--- config.mk ---
export PLATFORM = asap7
export DESIGN_NAME = led_pwm_fader
export DESIGN_NICKNAME = d
export VERILOG_FILES = /design/src/rtl/led_pkg.sv /design/src/rtl/pwm_gen.sv /design/src/rtl/led_pwm_fader.sv
export SDC_FILE = /design/constraint.sdc
export NUM_CORES = 1
export LEC_CHECK = 0
export BUFFER_PORTS_ARGS = -buffer_cell BUFx4_ASAP7_75t_R
export CORE_MARGIN = 1
export CORE_UTILIZATION = 35
export CORNER = TC
export DETAILED_ROUTE_END_ITERATION = 8
export PLACE_DENSITY = 0.59
export SLEW_MARGIN = 20
export SYNTH_ARGS = -nofsm -noshare
export SYNTH_HDL_FRONTEND = slang
export SYNTH_SLANG_ARGS = --single-unit
export TNS_END_PERCENT = 5
--- constraint.sdc ---
# times in ps, capacitances in fF
create_clock -name CLK -period 630 [get_ports CLK]
set_input_delay 63 -clock CLK [delete_from_list [all_inputs] [get_ports CLK]]
set_output_delay 63 -clock CLK [all_outputs]
set_load 1 [all_outputs]
--- src/rtl/led_pkg.sv ---
// Shared LED-block definitions: fader state encoding and default geometry.
// Latency: n/a (types and constants only).
// Backpressure: n/a.
package led_pkg;

  typedef enum logic [1:0] {
    ST_OFF  = 2'd0,
    ST_RISE = 2'd1,
    ST_ON   = 2'd2,
    ST_FALL = 2'd3
  } led_state_e;

  // Defaults shared by every LED block that needs a brightness ramp.
  localparam int DEF_PWM_BITS = 8;
  localparam int DEF_RAMP_DIV = 4096;

endpackage

--- src/rtl/pwm_gen.sv ---
// PWM generator: free-running counter, frame-aligned duty latch, registered LED compare.
// Latency: LEVEL takes effect at the next frame boundary; LED is a registered output.
// Backpressure: none, runs every clock.
// Ports: CLK/RST (sync, active-high); LEVEL in (brightness); LED out (PWM pin).
module pwm_gen
  import led_pkg::*;
#(
  parameter int PWM_BITS = DEF_PWM_BITS
) (
  input  logic                CLK,
  input  logic                RST,
  input  logic [PWM_BITS-1:0] LEVEL,
  output logic                LED
);

  localparam logic [PWM_BITS-1:0] MAX = '1;

  logic [PWM_BITS-1:0] cnt_q, cnt_d;
  logic [PWM_BITS-1:0] duty_q, duty_d;
  logic                led_q, led_d;

  always_comb begin
    cnt_d  = cnt_q + 1'b1;
    // Latch on the edge the counter wraps so a frame never sees two duties.
    duty_d = (cnt_q == MAX) ? LEVEL : duty_q;
    // Compare against next-cycle counter/duty so the registered LED lines up
    // with cnt_q: LED high iff cnt_q < duty_q, forced high for full scale.
    led_d  = (duty_d == MAX) || (cnt_d < duty_d);
  end

  always_ff @(posedge CLK) begin
    if (RST) begin
      cnt_q  <= '0;
      duty_q <= '0;
      led_q  <= 1'b0;
    end else begin
      cnt_q  <= cnt_d;
      duty_q <= duty_d;
      led_q  <= led_d;
    end
  end

  assign LED = led_q;

endmodule

--- src/rtl/led_pwm_fader.sv ---
// LED fader: turns an on/off request into a linearly ramped PWM brightness.
// Latency: request registered once; first ramp step RAMP_DIV clocks after RISE/FALL entry.
// Backpressure: none; LED_REQ may toggle at any rate and is tracked every clock.
// Ports: CLK/RST (sync, active-high); LED_REQ in; LED, LEVEL, BUSY out.
module led_pwm_fader
  import led_pkg::*;
#(
  parameter int PWM_BITS = DEF_PWM_BITS,
  parameter int RAMP_DIV = DEF_RAMP_DIV
) (
  input  logic                CLK,
  input  logic                RST,
  input  logic                LED_REQ,
  output logic                LED,
  output logic [PWM_BITS-1:0] LEVEL,
  output logic                BUSY
);

  localparam int                  PRESC_W  = (RAMP_DIV > 1) ? $clog2(RAMP_DIV) : 1;
  localparam logic [PRESC_W-1:0]  PRESC_TC = PRESC_W'(RAMP_DIV - 1);
  localparam logic [PWM_BITS-1:0] MAX      = '1;

  logic                req_q, req_d;
  led_state_e          state_q, state_d;
  logic [PWM_BITS-1:0] level_q, level_d;
  logic [PRESC_W-1:0]  presc_q, presc_d;
  logic                step_tick;

  always_comb begin
    req_d     = LED_REQ;
    state_d   = state_q;
    level_d   = level_q;
    // Prescaler falls back to 0: held in OFF/ON, cleared on every ramp entry
    // and on the step tick (wrap).
    presc_d   = '0;
    step_tick = (presc_q == PRESC_TC);

    case (state_q)
      ST_OFF: begin
        if (req_q) state_d = ST_RISE;
      end
      ST_RISE: begin
        // A reversal takes priority over a coincident step; LEVEL is kept.
        if (!req_q) begin
          state_d = ST_FALL;
        end else if (step_tick) begin
          if (level_q != MAX) level_d = level_q + 1'b1;
          if (level_d == MAX) state_d = ST_ON;
        end else begin
          presc_d = presc_q + 1'b1;
        end
      end
      ST_ON: begin
        if (!req_q) state_d = ST_FALL;
      end
      ST_FALL: begin
        if (req_q) begin
          state_d = ST_RISE;
        end else if (step_tick) begin
          if (level_q != '0) level_d = level_q - 1'b1;
          if (level_d == '0) state_d = ST_OFF;
        end else begin
          presc_d = presc_q + 1'b1;
        end
      end
      default: state_d = ST_OFF;
    endcase
  end

  always_ff @(posedge CLK) begin
    if (RST) begin
      req_q   <= 1'b0;
      state_q <= ST_OFF;
      level_q <= '0;
      presc_q <= '0;
    end else begin
      req_q   <= req_d;
      state_q <= state_d;
      level_q <= level_d;
      presc_q <= presc_d;
    end
  end

  assign LEVEL = level_q;
  assign BUSY  = (state_q == ST_RISE) || (state_q == ST_FALL);

  pwm_gen #(
    .PWM_BITS(PWM_BITS)
  ) u_pwm_gen (
    .CLK  (CLK),
    .RST  (RST),
    .LEVEL(level_q),
    .LED  (LED)
  );

endmodule

== Yosys cells after proc, flatten, opt, wreduce, memory -nomap -nowiden ==
Index checks and enable logic that the tools add are counted.

* Bits of input ports: 3
* Word-level logic and storage cells: 65
* Register bits after elaboration: 40

* Magnitude comparators: 1
* Muxes and demuxes: 27
* Equal/unequal tests: 18
* Add/sub/neg operators: 4
* Reduce and logical (&&, ||, !) cells: 8

{| class="wikitable"
|+ Operators with widths
! operator !! number
|-
| two-way mux 8 bit || 13
|-
| two-way mux 12 bit || 3
|-
| == test 8 bit (second input constant) || 3
|-
| case mux 12 bit (2 select lines) || 1
|-
| adder 8 x 1 -> 8 bit (second input constant) || 2
|-
| two-way mux 2 bit || 8
|-
| case mux 8 bit (2 select lines) || 1
|-
| adder 12 x 1 -> 12 bit (second input constant) || 1
|-
| == test 12 bit (second input constant) || 1
|-
| != test 2 bit (second input constant) || 6
|-
| != test 3 bit (second input constant) || 4
|-
| logical NOT 8 bit || 1
|-
| less-than comparator 8 bit || 1
|-
| != test 8 bit (second input constant) || 1
|-
| case mux 2 bit (4 select lines) || 1
|-
| nonzero test 8 bit || 1
|-
| subtractor 8 x 1 -> 8 bit (second input constant) || 1
|-
| AND reduction 6 bit || 1
|-
| AND reduction 5 bit || 1
|-
| == test 2 bit (second input constant) || 2
|-
| == test 2 x 1 -> 1 bit (second input constant) || 1
|-
| logical NOT 2 bit || 1
|-
| logical OR 1 bit || 2
|-
| nonzero test 2 bit || 1
|}

== Longest topological paths before layout ==
* Depth in word-level cells: 10
* Mapped depth: 9

== Cells and area by module ==
A second synthesis with hierarchy kept.

* Cells, all modules: 279
* Area total of the unflattened synthesis: 35.736 sq um

{| class="wikitable"
|+ By module, submodules not included
! module !! times used !! cells an instance !! area an instance (sq um)
|-
| led_pwm_fader || 1 || 174 || 21.360
|-
| pwm_gen || 1 || 105 || 14.376
|}

== Worst setup path before layout ==
OpenSTA, ideal clock, no wires.

* Kind: register to register
* From: reg presc_q[0]
* To: reg level_q[7], in the netlist LEVEL[7]
* Setup slack: 245.3 ps
* Clock period less this slack: 384.7 ps
* Arrival time: 363.2 ps
* Cell stages (with the launch flop): 9
* Path buffers: 1
* Path through: DFFHQNx1 OR5x1 OR5x1 OR4x1 OR3x1 BUFx6f OR3x1 AO21x1 AOI21x1

* Cells in the longest elaborated chain, start to end: 3
* Elaborated cells between the ends (all ways): 4
* Those cells by class: 3 x eq/ne; 1 x reduce/logical

{| class="wikitable"
|+ Ends and longest elaborated chain
! item !! RTL line !! RTL
|-
| start: declaration || led_pwm_fader.sv:26 || <nowiki>logic [PRESC_W-1:0] presc_q, presc_d;</nowiki>
|-
| start signal: assignment || led_pwm_fader.sv:80 || <nowiki>presc_q <= presc_d;</nowiki>
|-
| == test 12 bit (*) || led_pwm_fader.sv:36 || <nowiki>step_tick = (presc_q == PRESC_TC);</nowiki>
|-
| != test 2 bit (no source line) || -- ||
|-
| AND reduction 5 bit (no source line) (*) || -- ||
|-
| end signal: assignment || led_pwm_fader.sv:79 || <nowiki>level_q <= level_d;</nowiki>
|-
| end: declaration || led_pwm_fader.sv:25 || <nowiki>logic [PWM_BITS-1:0] level_q, level_d;</nowiki>
|}

Every way passes the cells marked *; elsewhere a longest branch is shown, timed or not.
A chain may end at the register's enable or synchronous reset.

== Worst setup path after layout ==
* From: reg presc_q[0]
* To: reg level_q[4], in the netlist LEVEL[4]

Same word-level chain as after synthesis.

==> metrics <==
drc violations=0; end of the worst register-to-register path=LEVEL[4]; Via density=between 6 and 7; run status=completed; max-cap viol count=0; Die W=11.8 um; minimum clock period after layout=422 ps; I/O pin total=13; FILL cells=472; DIE AREA=approximately 140 um^2; Max Slew Vio Count=0; CTS Sinks=40; Post-Synthesis Cells=272; predominant post-synthesis flop cell=DFFHQNx1; Yosys warnings=1; H-tree depth=2; vias in the first global route=2161; clk root buf=BUFx2; router iterations before antenna repair=2; cts repair resizes=0; Worst Hold Class=input port to flop; Initial Util=35.5%; routed len/inst=1.73 um; RSZ-0062 raised after global routing=false; post-synth cell types=28; CP Max Fanout=11; PwrDens=about 4000 nW/um^2; Worst slew margin=57.5%; gr ovfl total=0; Num CTS Buffers=5; DRT iter0 DRCs=56; HP Start=LED_REQ; WHS=27.4 ps; nets@finish=about 280; core area=95.0 um^2; via count=2323; reg2reg start=presc_q[0]; Clock Latency Late Sink=55 ps; Pleak=around 36 nW; Port Buf Inserts=12; wirelength, routed=roughly 600 um; peak supply drop=0.00113 V; share of cells above drive strength 1=26.3%; Hold Path Sink=req_q; FMAX=2.37 GHz; sequential share of the synthesized area=34.6%; Sequential Area=11.7 um^2; Least-Margin Pin Slew=between 100 and 150 ps; crit path DAT=477 ps; Post-CTS Hold Fix Bufs=0; Critical Path Start Type=flop; Cell Area, Synth=33.7 um^2; crit path kind=flop to flop; largest net degree at the start of global routing=19; Final Hold Fails=0; footprint of the multi-input gates=just under 20 um^2; # rows=36; Final TNS setup=0 ps; GRT Util Overall=~5.4%; Async S/R FF share, synth=0%; Detail Placement HPWL=421 um; antenna violation net count after detailed routing=0; # setup viols final=0; Critical Path RT=685 ps; Final Wtd Congestion=~0.53; Die H=approximately 12 um; Worst R2R Path Depth=7; CTS tree=done; Area Overhead vs Synth=8.96%; CTS Buffer Depth=2; Clock Skew=a little under 6 ps; Post-Syn Nets=275; final setup margin=208 ps; period utilization=between 60 and 70%; first-pass GRT wire length=~990 um; Post-CTS Repair Setup Buffers=0; DP Worst Slack=209 ps; CP endpoint kind=flop; Inserted Diodes=0; Yosys reg bits=40; syn avg cell area=0.124 um^2; reg-to-reg slack, setup=between 200 and 250 ps; hold path depth=2; Reg clk slew, reported paths=~39 ps
[cell usage after synthesis (9+ instances only)]
master,n,area [um^2]
INVx1,21,0.919
OR3x1,23,2.01
NOR2x1,11,0.962
BUFx2,16,1.17
DFFHQNx1,40,11.7
OA211x2,9,1.05
AND2x2,14,1.22
OR4x1,12,1.22
OAI21x1,13,1.52
OA21x2,9,0.919
AO21x1,18,1.57
NAND2x1,12,1.05
AND3x1,28,2.45
[cell usage in the layout (no fill, tap or decap)]
cell and instances:
BUFx24 1, BUFx10 1, OAI21x1 13, XNOR2x2 7, OR3x1 23, INVx1 21
AO22x1 1, AOI21x1 7, AO221x1 1, OA21x2 9, OR2x2 7, NAND2x1 12
AND5x1 3, OA211x2 9, AND2x2 14, AND4x1 2, OAI22x1 1, DFFHQNx1 40
AO21x1 18, BUFx2 5, AO32x1 2, OR5x1 4, NOR3x1 1, MAJx2 2
AND3x1 28, OR4x1 12, XOR2x2 5, NOR2x1 11, BUFx4 12, AOI211x1 2
[flip-flops by register name, indices dropped and copies added, names as in the netlist]
register	count
state_q	2
req_q	1
presc_q	12
u_pwm_gen.cnt_q	8
LEVEL	8
u_pwm_gen.LED	1
u_pwm_gen.duty_q	8
[layer usage]
layer  GRT usage, %  routed length [um]  vias up
M4             1.34                  34        9
M1                -                   -      965
M3             10.4                 287       84
M7                0                   0        -
M6                0                   0        0
M2             13.3                 268     1265
M5             1.36                   9        0
[critical path, stage by stage, from the launching register on]
cell and delay (ps):
DFFHQNx1 73, OR5x1 60, OR5x1 64, OR4x1 61
OR3x1 66, AO21x1 33, AO221x1 29, OA211x2 35
[cell families (layout without fill, tap and decap cells)]
logic type / after synthesis / after routing / share of synthesized area (%)
DFF: 40 / 40 / 34.6
buffers and inverters: 38 / 40 / 6.62
AOI/OAI and AO/OA: 63 / 63 / 20.4
adders and majority gates: 2 / 2 / 0.779
xor gates and xnor gates: 12 / 12 / 5.71
and+or+nand+nor: 117 / 117 / 31.8
[through the flow]
| stage | std cells | power [W] | cell area, um^2 | utilization [%] |
|---|---|---|---|---|
| after global placement | 339 | 0.0000922 | 35.7 | 37.6 |
| final | 346 | 0.000145 | 36.7 | 38.6 |
| after detailed placement | 339 | 0.0000922 | 35.7 | 37.6 |
| after global routing | 346 | 0.000148 | 36.7 | 38.6 |
| after floorplan | 272 | 0.0000905 | 33.7 | - |
| after CTS | 346 | 0.000145 | 36.7 | 38.6 |
[layout make-up]
cell class | instances | area share (%)
multi-input cells | 194 | 53.9
repair buffers | 12 | 3.34
well taps | 72 | 5.72
flip-flops and latches | 40 | 31.8
clock buffers | 7 | 2.74
inverters | 21 | 2.50
[where the power goes]
part           internal [W]  leakage (nW)  switching (W)  total [W]
clock             0.0000305          1.36      0.0000258  0.0000563
sequential        0.0000762          8.79     0.00000249  0.0000787
combinational    0.00000497          25.5     0.00000503  0.0000100
[how the worst max path moves through the flow]
stage / cells past startpoint / slack (ps) / startpoint / end
after floorplan: 8 / 245 / presc_q[0] / LEVEL[7]
after global placement: 7 / 213 / presc_q[0] / LEVEL[4]
after detailed placement: 7 / 209 / presc_q[0] / LEVEL[4]
after CTS: 7 / 207 / presc_q[0] / LEVEL[4]
after global routing: 7 / 196 / presc_q[0] / LEVEL[4]
final: 7 / 208 / presc_q[0] / LEVEL[4]
No activity file was read; power rests on OpenSTA's default activity.
